`config.mk`:
```
export PLATFORM = ihp-sg13g2
export DESIGN_NAME = ecg_window_feeder
export DESIGN_NICKNAME = d
export VERILOG_FILES = /design/src/rtl/ecg_window_feeder_pkg.sv /design/src/rtl/ecg_window_feeder_valid_delay_line.sv /design/src/rtl/ecg_window_feeder.sv
export SDC_FILE = /design/constraint.sdc
export NUM_CORES = 1
export LEC_CHECK = 0
export ABC_AREA = 1
export BUFFER_PORTS_ARGS = -buffer_cell sg13g2_buf_2
export CAP_MARGIN = 5
export CORE_UTILIZATION = 25
export DETAILED_ROUTE_END_ITERATION = 8
export PLACE_DENSITY = 0.41
export SLEW_MARGIN = 20
export SYNTH_ARGS = -nofsm -noshare
export SYNTH_HDL_FRONTEND = slang
export SYNTH_SLANG_ARGS = --single-unit
```
`constraint.sdc`:
```
create_clock -name clk -period 1.4 [get_ports clk]
set_clock_uncertainty 0.2 [all_clocks]
set_input_delay 0.14 -clock clk [delete_from_list [all_inputs] [get_ports clk]]
set_output_delay 0.14 -clock clk [all_outputs]
set_load 0.02 [all_outputs]
```
`src/rtl/ecg_window_feeder_pkg.sv`:
```
// Shared layer constants and the window feeder state encoding.
package ecg_window_feeder_pkg;

    localparam int unsigned ACT_W      = 8;
    localparam int unsigned NODE_FANIN = 5;
    localparam int unsigned NODE_LAT   = 3;
    localparam int unsigned CNT_W      = 3;

    typedef enum logic [1:0] {
        StFill,
        StPresent,
        StStep,
        StPad
    } feeder_state_e;

endpackage

```
`src/rtl/ecg_window_feeder_valid_delay_line.sv`:
```
// Fixed-latency shift register for strobe/flag alignment with a node pipeline.
module ecg_window_feeder_valid_delay_line #(
    parameter int unsigned DEPTH = 3,
    parameter int unsigned WIDTH = 2
) (
    input  logic             i_clk,
    input  logic             i_reset,
    input  logic [WIDTH-1:0] i_data,
    output logic [WIDTH-1:0] o_data
);

    logic [WIDTH-1:0] r_stage [DEPTH];

    always_ff @(posedge i_clk) begin
        if (i_reset) begin
            for (int unsigned i = 0; i < DEPTH; i++) begin
                r_stage[i] <= '0;
            end
        end else begin
            r_stage[0] <= i_data;
            for (int unsigned i = 1; i < DEPTH; i++) begin
                r_stage[i] <= r_stage[i-1];
            end
        end
    end

    assign o_data = r_stage[DEPTH-1];

endmodule

```
`src/rtl/ecg_window_feeder.sv`:
```
// Serial sample stream to 5-wide sliding window with node-aligned valid/record-done strobes.
// Define FEEDER_ZERO_PAD_EN to zero-pad and present a truncated final window of a record.
module ecg_window_feeder #(
    parameter int unsigned NUM_IN   = ecg_window_feeder_pkg::NODE_FANIN,
    parameter int unsigned STRIDE   = 1,
    parameter int unsigned NODE_LAT = ecg_window_feeder_pkg::NODE_LAT
) (
    input  logic       clk,
    input  logic       reset,
    input  logic [7:0] s_data,
    input  logic       s_valid,
    input  logic       s_last,
    output logic       s_ready,
    output logic [7:0] A0x,
    output logic [7:0] A1x,
    output logic [7:0] A2x,
    output logic [7:0] A3x,
    output logic [7:0] A4x,
    output logic       a_valid,
    output logic       n_valid,
    output logic       rec_done
);

    import ecg_window_feeder_pkg::*;

`ifdef FEEDER_ZERO_PAD_EN
    localparam bit PAD_EN = 1'b1;
`else
    localparam bit PAD_EN = 1'b0;
`endif

    localparam logic [CNT_W-1:0] FILL_LAST = CNT_W'(NUM_IN - 1);
    localparam logic [CNT_W-1:0] STEP_LAST = CNT_W'(STRIDE - 1);

    feeder_state_e    r_state;
    feeder_state_e    w_state_next;
    logic [CNT_W-1:0] r_cnt;
    logic             r_rec_last;
    logic             r_live;
    logic [ACT_W-1:0] r_win [NUM_IN];
    logic             w_xfer;
    logic             w_fill_done;
    logic             w_step_done;
    logic             w_shift;
    logic [ACT_W-1:0] w_shift_data;
    logic [1:0]       w_dly_in;
    logic [1:0]       w_dly_out;

    assign w_xfer       = s_valid && s_ready;
    assign w_fill_done  = (r_cnt == FILL_LAST);
    assign w_step_done  = (r_cnt == STEP_LAST);
    assign w_shift      = w_xfer || (r_state == StPad);
    assign w_shift_data = w_xfer ? s_data : '0;

    always_ff @(posedge clk) begin
        if (reset) begin
            r_state <= StFill;
        end else begin
            r_state <= w_state_next;
        end
    end

    always_comb begin
        w_state_next = r_state;
        unique case (r_state)
            StFill: begin
                if (w_xfer) begin
                    if (w_fill_done) begin
                        w_state_next = StPresent;
                    end else if (s_last) begin
                        w_state_next = PAD_EN ? StPad : StFill;
                    end
                end
            end
            StStep: begin
                if (w_xfer) begin
                    if (w_step_done) begin
                        w_state_next = StPresent;
                    end else if (s_last) begin
                        w_state_next = PAD_EN ? StPad : StFill;
                    end
                end
            end
            StPresent: w_state_next = r_rec_last ? StFill : StStep;
            StPad: begin
                if (r_cnt == CNT_W'(1)) begin
                    w_state_next = StPresent;
                end
            end
            default: w_state_next = StFill;
        endcase
    end

    // r_live keeps s_ready low for the first cycle after reset releases.
    always_comb begin
        s_ready = r_live && ((r_state == StFill) || (r_state == StStep));
        a_valid = (r_state == StPresent);
    end

    // In StPad r_cnt holds the number of zero samples still to insert.
    always_ff @(posedge clk) begin
        if (reset) begin
            r_cnt      <= '0;
            r_rec_last <= 1'b0;
            r_live     <= 1'b0;
        end else begin
            r_live <= 1'b1;
            unique case (r_state)
                StFill: begin
                    if (w_xfer) begin
                        if (w_fill_done) begin
                            r_cnt      <= '0;
                            r_rec_last <= s_last;
                        end else if (s_last) begin
                            r_cnt <= PAD_EN ? (FILL_LAST - r_cnt) : '0;
                        end else begin
                            r_cnt <= r_cnt + 1'b1;
                        end
                    end
                end
                StStep: begin
                    if (w_xfer) begin
                        if (w_step_done) begin
                            r_cnt      <= '0;
                            r_rec_last <= s_last;
                        end else if (s_last) begin
                            r_cnt <= PAD_EN ? (STEP_LAST - r_cnt) : '0;
                        end else begin
                            r_cnt <= r_cnt + 1'b1;
                        end
                    end
                end
                StPresent: begin
                    r_cnt      <= '0;
                    r_rec_last <= 1'b0;
                end
                StPad: begin
                    r_cnt <= r_cnt - 1'b1;
                    if (r_cnt == CNT_W'(1)) begin
                        r_rec_last <= 1'b1;
                    end
                end
                default: r_cnt <= '0;
            endcase
        end
    end

    always_ff @(posedge clk) begin
        if (reset) begin
            for (int unsigned i = 0; i < NUM_IN; i++) begin
                r_win[i] <= '0;
            end
        end else if (w_shift) begin
            for (int unsigned i = 0; i < NUM_IN - 1; i++) begin
                r_win[i] <= r_win[i+1];
            end
            r_win[NUM_IN-1] <= w_shift_data;
        end
    end

    assign A0x = r_win[0];
    assign A1x = r_win[1];
    assign A2x = r_win[2];
    assign A3x = r_win[3];
    assign A4x = r_win[4];

    assign w_dly_in = {a_valid, a_valid && r_rec_last};

    ecg_window_feeder_valid_delay_line #(
        .DEPTH (NODE_LAT),
        .WIDTH (2)
    ) u_dly (
        .i_clk   (clk),
        .i_reset (reset),
        .i_data  (w_dly_in),
        .o_data  (w_dly_out)
    );

    assign n_valid  = w_dly_out[1];
    assign rec_done = w_dly_out[0];

endmodule

```
# == Word level (Yosys, flattened, before mapping) ==
# Memory sizes are Yosys's and may differ from the RTL's.
# Cells that the tools add are included.
# op_classes
addsub,2
n_eq_ne,10
muxes,35
bitwise,8
reduce_logical,10
# ops
cell,n
$mux W8,6
$mux W2,10
$mux W3,5
$pmux W3 S4,1
$mux W1,11
$ne A2 B2 Y1 const B,4
$or A1 B1 Y1,8
$pmux W2 S4,1
$reduce_and A5 Y1,1
$eq A2 B2 Y1 const B,2
$pmux W1 S4,1
$add A3 B1 Y3 const B,1
$eq A3 B1 Y1 const B,1
$eq A3 B3 Y1 const B,1
$logic_and A1 B1 Y1,3
$logic_not A3 Y1,1
$reduce_and A3 Y1,1
$sub A3 B1 Y3 const B,1
$eq A2 B1 Y1 const B,1
$logic_not A2 Y1,1
$logic_or A1 B1 Y1,2
$ne A2 B1 Y1 const B,1
$reduce_and A2 Y1,1
# totals
register_bits,7
mem_bits_rw,46
inputBits,12
output_inout_bits,44
elab_cells,71
memories,2
# memory_table
name,depth,width,rd,rd_clocked_by_memory_dff,wr,line_no,rtl
r_win,5,8,5,0,5,ecg_window_feeder.sv:40,logic [ACT_W-1:0] r_win [NUM_IN];
u_dly.r_stage,3,2,3,0,3,ecg_window_feeder_valid_delay_line.sv:12,logic [WIDTH-1:0] r_stage [DEPTH];

# == Depth between registers and ports, before layout ==
# Gate-level depths: netlist of run 1.
# depth
ltp_word,9
mapped_depth,7
depth_no_buf,7

# == Cells and area by module ==
# Synthesis of run 1 repeated with hierarchy kept, for this count alone.
# hier_totals
hier_cells,242
area_unflattened_um2,4149.5
# modules_own_cells
module,instances,cells_per_inst,area_per_inst_um2,seq_area_each_um2
ecg_window_feeder,1,221,3735.8,2302.5
ecg_window_feeder_valid_delay_line,1,21,413.7,293.9

# == Least setup slack after synthesis of run 1 ==
# OpenSTA, ideal clock, no wires.
# synth_timing
kind,reg-to-reg
from,reg r_state[0]
to,mem r_win[0][0]
setup_time_ps,128
t_arrival_ps,839
required_time_ps,1072
setup_slack_ps,233
stages_incl_launch_ff,7
n_path_buf,1
period_less_slack_ps,1167
path_cell_list,dfrbpq_1 -> nor2b_2 -> nand2_2 -> nand2_2 -> nand2_1 -> buf_2 -> o21ai_1
# synth_rtl
element,line_no,rtl
start: declaration,ecg_window_feeder.sv:35,feeder_state_e r_state;
start signal: assignment,ecg_window_feeder.sv:57,r_state <= StFill;
start signal: assignment,ecg_window_feeder.sv:59,r_state <= w_state_next;
end: declaration,ecg_window_feeder.sv:40,

==> results.cfg, run 1 <==
[detailed_routing]
wl_per_cell_um = 21.2
ant_nets = 0
vias = 1760
routed_via_density = 4.71
routed_wl_um = 7930
drt_iter0_drc = 84
drt-pass1-iter-count = 4
drc = 0

[timing]
fanout_violations = 0
fin_crit_ps = 1260
tns_ps = 0
setup_viol = 0
slew_headroom_pct = 92.7
tightestPinTransition_ps = 183
max_freq_mhz = 791
slew_viol_final = 0
min_period_over_period_pct = 90.3
hold_viol = 0
rsz0062_at_grt = no

[worst_setup_path]
worstPathRequired_ps = 1310
crit_path_max_fanout = 8
worst_path_max_delay_cell = dlygate4sd3_1
crit_path_max_incr_delay_ps = 360
reg2reg_depth = 8
crit_buf_inv = 4
critPathLaunch = reset
cp_top_family = buffers and inverters
startpoint_type = input port
regToRegSetupSlack_ps = 170
critPathKind = in -> reg
cp.arrival_ps = 1170
path_cells = dlygate4sd3_1 > buf_2 > inv_1 > nand2_1 > buf_1 > o21ai_1
worstSetupEndpointType = flop
r2r_start = r_state[0]
r2r_end = r_win[0][6]

[floorplan]
boundaryPins = 56
die_w_um = 162
nWellTaps = 0
initial_utilization_pct = 25.5
die_h_um = 162
dieArea_um2 = 26200
core_um2 = 15700
num_rows = 33

[cts]
clock-sinks = 53
clock_path_buffers = 2
htree_levels = 3
cts_buffers = 9
clk_pin_slew_ps = 50
cts_tree = built
clk_latency_ps = 240
root_buffer = buf_4

[finish]
synthToLayoutAreaGrowth_pct = 32.1
drive_gt1_share_pct = 19.8
n_antenna_cell = 0
nNetsFinal = 385

[yosys]
avgSynthCellArea_um2 = 17.3
seq_area_frac_synth_pct = 64.7
syn-cell-area_um2 = 4020
ys_types = 18
ys_ff_latch = 53
synthCells = 232
ys_warn_count = 2

[power]
power_density_nw_per_um2 = 539
total_power_mw = 2.86
peakVddDrop_mv = 3.35
p_leak_nw = 668

[grt]
grt_max_degree = 9
overflow = 0
antenna_found_initial = 0
grt_pass1_vias = 1827
grt_first_pass_wirelength_um = 12200
grtUsageTotal_pct = 4.26

[run_status]
status = finished clean

[place]
place_hpwl_um = 6130
gp_congestion = 0.490
portBuffers = 55

[job]
drv_cap = 0

[hold_path]
hold_path.class = in -> reg
hold_path_depth = 4
min_from = s_valid
min_to = r_cnt[0]
==> where the power goes <==
part | total (mW) | internal, mW | switching, mW
combinational | 0.184 | 0.0704 | 0.114
clock | 0.580 | 0.244 | 0.336
sequential | 2.09 | 2.08 | 0.0162
total | 2.86 | 2.39 | 0.465
==> worst max-delay path by stage <==
stage                   endpoint  cells after the start
floorplan            r_win[0][0]                      6
global placement    r_win[0][24]                      7
detailed placement   r_win[0][9]                      6
CTS                 r_win[0][28]                      6
global route          r_state[0]                      7
finish               r_win[0][1]                      6
==> flip-flops by register name, indices dropped and copies added, names as in the netlist <==
| signal | cells |
|---|---|
| r_live | 1 |
| r_state | 2 |
| r_cnt | 3 |
| r_rec_last | 1 |
| u_dly.r_stage | 6 |
| r_win | 40 |
==> Yosys cell counts (all sizes together) <==
library cell / count / share of area, %
dfrbpq: 53 / 65
nand3: 15 / 3.4
nand2: 43 / 8.0
o21ai: 48 / 11
buf: 7 / 1.6
a21oi: 8 / 1.8
tiehi: 1 / 0.18
nor2: 10 / 1.9
nor2b: 6 / 1.4
inv: 36 / 4.9
xnor2: 1 / 0.36
nor3: 4 / 0.90
==> through the flow <==
stage / instance area [µm²] / util (%) / hold WS [ps] / worst slack (ps) / cells
2_1_floorplan: 4390 / - / 39.4 / 233 / 284
3_3_place_gp: 4950 / 31.4 / 47.3 / 156 / 346
3_5_place_dp: 4950 / 31.4 / 50.0 / 100 / 346
4_1_cts: 5260 / 33.4 / 26.1 / 62.0 / 368
5_1_grt: 5310 / 33.7 / 34.1 / 22.5 / 374
6_report: 5310 / 33.7 / 32.1 / 135 / 374
==> cell type report <==
cell class,instances,area [µm²]
Fill cell,1061,10400
Tie cell,53,385
Sequential cell,53,2600
Clock inverter,3,16.3
Inverter,36,198
Timing Repair Buffer,85,831
Clock buffer,9,131
Multi-Input combinational cell,135,1150
==> logic make-up after synthesis <==
family | Yosys count | share of synthesized area, %
compound gates | 56 | 12.7
xor+xnor | 1 | 0.362
buf+inv | 43 | 6.55
flops | 53 | 64.7
other cells | 1 | 0.181
simple gates | 78 | 15.6
==> placed cells by master (no fill, tap or decap) <==
cell	netlist	routed
nor2_2	1	1
nor2b_1	5	5
inv_1	35	38
dlygate4sd3_1	0	10
dfrbpq_1	53	53
nand3_1	15	15
nor2_1	9	9
tiehi	1	53
nand2_2	2	2
buf_2	4	59
buf_4	1	9
nor3_1	4	4
buf_1	2	15
nor2b_2	1	1
buf_8	0	1
xnor2_1	1	1
inv_2	1	1
o21ai_1	48	48
a21oi_1	8	8
nand2_1	41	41
==> metal layers <==
layer   routed length (µm)  vias to the layer above  track usage [%]
Metal3                3610                       10             6.99
Metal2                4290                      730             10.4
Metal1                   -                     1020                -
Metal5                   0                        -                0
Metal4                  22                        0                0
==> worst min-delay path, cell delays in order <==
cell and delay, ps:
buf_2 70, a21oi_1 100, o21ai_1 90, a21oi_1 40
==> what timing repair did <==
action	in CTS	in global routing
endpoints found under the hold margin	15	0
gates resized for setup	0	2
endpoints found under the setup margin	0	32
setup buffers	0	6
hold buffers	10	0
No activity file was read; power rests on OpenSTA's default activity.
==> inputs of run 2 (changes only) <==
Clock period 1.4 ns to 1.6 ns, I/O delays scaled along.
==> run 2 against run 1 <==
Critical path depth did not move. Global-route usage rose by 0.095 points. Die area did not move. Utilization fell by 0.37 points. Register-to-register slack improved by 80 ps. Hold slack improved by 2.8 ps. Clock power fell by 12%. Sequential power fell by 12%. Critical path type unchanged. Critical endpoint is now r_win[0][9]. Combinational power fell by 17%. Non-clock buffer count fell by 7. Cell count fell by 1.9%.
==> results.cfg, run 2 (synthesis results as in run 1) <==
[worst_setup_path]
worstPathRequired_ps = 1510
critPathKind = in -> reg
worst_path_max_delay_cell = dlygate4sd3_1
startpoint_type = input port
worstSetupEndpointType = flop
cp_top_family = buffers and inverters
crit_path_max_incr_delay_ps = 360
cp.arrival_ps = 1300
crit_buf_inv = 4
path_cells = dlygate4sd3_1 > buf_2 > inv_1 > nand2_1 > buf_1 > o21ai_1
crit_path_max_fanout = 8

[finish]
top_regs = r_win: 40 flops, u_dly.r_stage: 6 flops, r_cnt: 3 flops
synthToLayoutAreaGrowth_pct = 30.7
layout_common_cells = buf_2, dfrbpq_1, tiehi
drive_gt1_share_pct = 19.6
largest_register_ffs = 40
fin_cells = 367
nNetsFinal = 378
layout.cells.most_common = buf_2
n_antenna_cell = 0
largest_register = r_win

[cts]
clock-sinks = 53
clock_path_buffers = 2
clk_pin_slew_ps = 50
root_buffer = buf_4
cts_buffers = 9
htree_levels = 3
cts_tree = built
clk_latency_ps = 240

[place]
gp_congestion = 0.491
place_hpwl_um = 6130
placed_cells = 345
portBuffers = 55

[detailed_routing]
vias = 1721
top_layer = Metal4
wl_per_cell_um = 21.6
routed_via_density = 4.69
routed_wl_um = 7910
wl_metal3_um = 3490
drt_iter0_drc = 49
drt-pass1-iter-count = 4
wl_metal4_um = 10
metal2_length_um = 4410
ant_nets = 0
drc = 0

[floorplan]
boundaryPins = 56
die_h_um = 162
nWellTaps = 0
core_um2 = 15700
initial_utilization_pct = 25.5
dieArea_um2 = 26200
num_rows = 33
die_w_um = 162

[timing]
tightestPinTransition_ps = 188
slew_headroom_pct = 92.5
max_freq_mhz = 717
rsz0062_at_grt = no
min_period_over_period_pct = 87.2
fanout_violations = 0
fin_crit_ps = 1400
hold_viol = 0
setup_viol = 0
tns_ps = 0
slew_viol_final = 0

[grt]
grt_max_degree = 9
antenna_found_initial = 0
grtUsageTotal_pct = 4.36
overflow = 0
grt_first_pass_wirelength_um = 12500
grt_pass1_vias = 1884

[hold_path]
hold_path.class = in -> reg

[power]
p_clk_share_pct = 20.4
peakVddDrop_mv = 6.07
power_density_nw_per_um2 = 475
seqPwrFrac_pct = 73.5
p_leak_nw = 670
switching_share_pct = 16.3
p_int_mw = 2.09
p_sw_mw = 0.405
combinationalPowerShare_pct = 6.1

[job]
drv_cap = 0

[run_status]
status = finished clean
## run 2: changes by cell type in the layout (fill, tap and decap cells not counted)
cell   change
buf_1      -5
buf_2      -3
buf_4      +2
buf_8      -1
## run 2: metrics by stage
| stage | cell area (µm²) | hold slack [ps] | util (%) | setup WS (ps) | power [mW] |
|---|---|---|---|---|---|
| 6_report | 5250 | 34.9 | 33.3 | 205 | 2.49 |
| 5_1_grt | 5250 | 50.6 | 33.3 | 66.3 | 2.59 |
| 4_1_cts | 5250 | 19.6 | 33.3 | 164 | 2.52 |
| 3_5_place_dp | 4940 | 49.4 | 31.4 | 261 | 2.00 |
| 3_3_place_gp | 4940 | 47.7 | 31.4 | 280 | 2.00 |
| 2_1_floorplan | 4390 | 46.4 | - | 433 | 1.94 |
## run 2: repair_timing
item / 4_1_cts / 5_1_grt
hold buffers: 10 / 0
setup buffers: 0 / 0
resized for setup: 0 / 0
hold endpoints to repair: 12 / 0
## run 2: path summary, 6_finish.rpt
path,from,slack (ps),endpoint,cells after the start
worst max-delay path,reset,200,r_win[0][9],6
worst min-delay path,s_valid,30,r_cnt[0],4
worst max register to register,r_state[0],250,r_win[0][8],7
worst min register to register,u_dly.r_stage[0][0],60,u_dly.r_stage[0][2],1
## run 2: metal layers
layer   track usage [%]  up-vias
Metal4                0        0
Metal3             7.05        6
Metal1                -     1000
Metal2             10.8      715
Metal5                0        -
## run 2: tightest hold or removal path, cell delays in order
cell and delay, ps:
buf_2 70, a21oi_1 90, o21ai_1 90, a21oi_1 40
## run 2: power by group through the flow
stage	Combinational [mW]	Clock [mW]	Sequential [mW]
after floorplan	0.0808	0	1.86
after global placement	0.139	0	1.86
after detailed placement	0.139	0	1.86
after CTS	0.155	0.538	1.83
after global routing	0.176	0.585	1.83
final	0.153	0.509	1.83
## run 2: area by class of cell
class | instances | area, µm²
repair buffers | 78 | 773
multi-input cells | 135 | 1150
fillers | 1067 | 10500
tie cells | 53 | 385
clock inverters | 3 | 16.3
inverters | 36 | 198
clock buffers | 9 | 131
flip-flops and latches | 53 | 2600
==> inputs of run 3 (changes only) <==
Settings changed: CORE_MARGIN from default to 20, PLACE_DENSITY 0.41 to 0.4.
==> run 3 against run 2 <==
Sequential power barely moved. Utilization grew 1.0 points. Global-route usage is 0.34 points lower. Count of clock-buffer cells in the layout unchanged. Highest routed layer is now Metal3. Clock power decreased by 2%. Via count shrank 0.76%. Fmax fell by 0.14%. Cell count is 0.54% higher. First-iteration DRC count increased by 69%. Wire length rose by 0.32%. Largest cell class unchanged.
==> results.cfg, run 3 (synthesis results as in run 1) <==
[job]
drv_cap = 0

[worst_setup_path]
crit_path_max_incr_delay_ps = 360
worstSetupEndpointType = flop
path_cells = dlygate4sd3_1 > buf_2 > inv_1 > nand2_1 > buf_1 > o21ai_1
crit_path_max_fanout = 8
worstPathRequired_ps = 1500
cp_top_family = buffers and inverters
startpoint_type = input port
worst_path_max_delay_cell = dlygate4sd3_1
cp.depth = 6
crit_buf_inv = 4
critPathKind = in -> reg
reg2reg_depth = 8
cp.arrival_ps = 1300

[place]
place_hpwl_um = 6230
placed_cells = 347
gp_congestion = 0.530
portBuffers = 55

[hold_path]
hold_path_depth = 4
hold_path.class = in -> reg

[finish]
n_antenna_cell = 0
largest_register = r_win
fin_cells = 369
nNetsFinal = 380
layout_common_cells = buf_2, dfrbpq_1, tiehi
top_regs = r_win: 40 flops, u_dly.r_stage: 6 flops, r_cnt: 3 flops
drive_gt1_share_pct = 18.7
seq_area_um2 = 2600
fill_cells = 1028
layout.cells.most_common = buf_2
multi_input_area_um2 = 1150
synthToLayoutAreaGrowth_pct = 30.6
largest_register_ffs = 40

[cts]
htree_levels = 3
clock_path_buffers = 2
clock-sinks = 53
clk_latency_ps = 230
cts_buffers = 9
clk_pin_slew_ps = 50
ctsResizeCount = 0
root_buffer = buf_4
cts_tree = built
postCtsSetupBuffers = 0

[floorplan]
die_w_um = 167
die_h_um = 167
boundaryPins = 56
num_rows = 32
core_um2 = 15300
initial_utilization_pct = 26.3
dieArea_um2 = 27800
nWellTaps = 0

[timing]
fin_crit_ps = 1400
rsz0062_at_grt = no
tns_ps = 0
tightestPinTransition_ps = 204
slew_viol_final = 0
min_period_over_period_pct = 87.3
slew_headroom_pct = 91.9
setup_viol = 0
hold_viol = 0
fanout_violations = 0
max_freq_mhz = 716

[run_status]
status = finished clean

[power]
peakVddDrop_mv = 5.62
p_leak_nw = 642
total_power_mw = 2.49
power_density_nw_per_um2 = 474

[detailed_routing]
drc = 0
ant_nets = 0
drt-pass1-iter-count = 4
routed_wl_um = 7940
wl_per_cell_um = 21.5
vias = 1708
drt_iter0_drc = 83
routed_via_density = 4.63

[grt]
antenna_found_initial = 0
grt_max_degree = 9
grt_pass1_vias = 1892
grtUsageTotal_pct = 4.02
overflow = 0
grt_first_pass_wirelength_um = 12300
==> run 3: changes by cell type in the layout (fill, tap and decap cells not counted) <==
cell,change
buf_1,+5
buf_4,-2
buf_2,-1
==> run 3: worst paths after layout <==
check | from | slack, ps | end
setup / recovery | reset | 200 | r_win[0][7]
hold / removal | s_valid | 30 | r_cnt[0]
setup reg to reg | r_state[0] | 340 | r_win[0][7]
hold reg to reg | u_dly.r_stage[0][2] | 60 | u_dly.r_stage[0][4]
==> run 3: layer usage <==
metal,routed length [µm],track usage (%)
Metal2,4100,9.32
Metal3,3840,6.98
Metal4,0,0
Metal5,0,0
==> run 3: where the power goes <==
part / internal, mW / total [mW] / switching [mW]
Clock: 0.213 / 0.500 / 0.286
Sequential: 1.82 / 1.83 / 0.0141
Combinational: 0.0551 / 0.154 / 0.0986
==> run 3: timing repair <==
action / in CTS / in global routing
hold endpoints to repair: 14 / 0
endpoints found under the setup margin: 0 / 0
hold buffers: 10 / 0
==> run 3: layout make-up <==
type                       count  area share [%]
clock buffer                   9            2.49
clock inverter                 3           0.311
inverter                      36            3.77
multi-input combinational    135            21.9
sequential                    53            49.5
tie                           53            7.33
timing repair buffer          80            14.7
==> run 3: worst reg2reg max path, delay by kind of cell (launching register included) <==
kind | cells | stage delay (ps)
compound gates | 1 | 40
simple gates | 5 | 350
buf+inv | 2 | 270
flops | 1 | 260
==> run 3: through the flow <==
stage	worst slack, ps	util (%)	area, µm²	hold slack [ps]
after floorplan	433	-	4390	46.4
after CTS	193	34.4	5250	15.0
after detailed placement	329	32.3	4940	48.0
after global routing	87.8	34.4	5250	30.9
after global placement	301	32.3	4940	47.0
final	203	34.4	5250	32.0
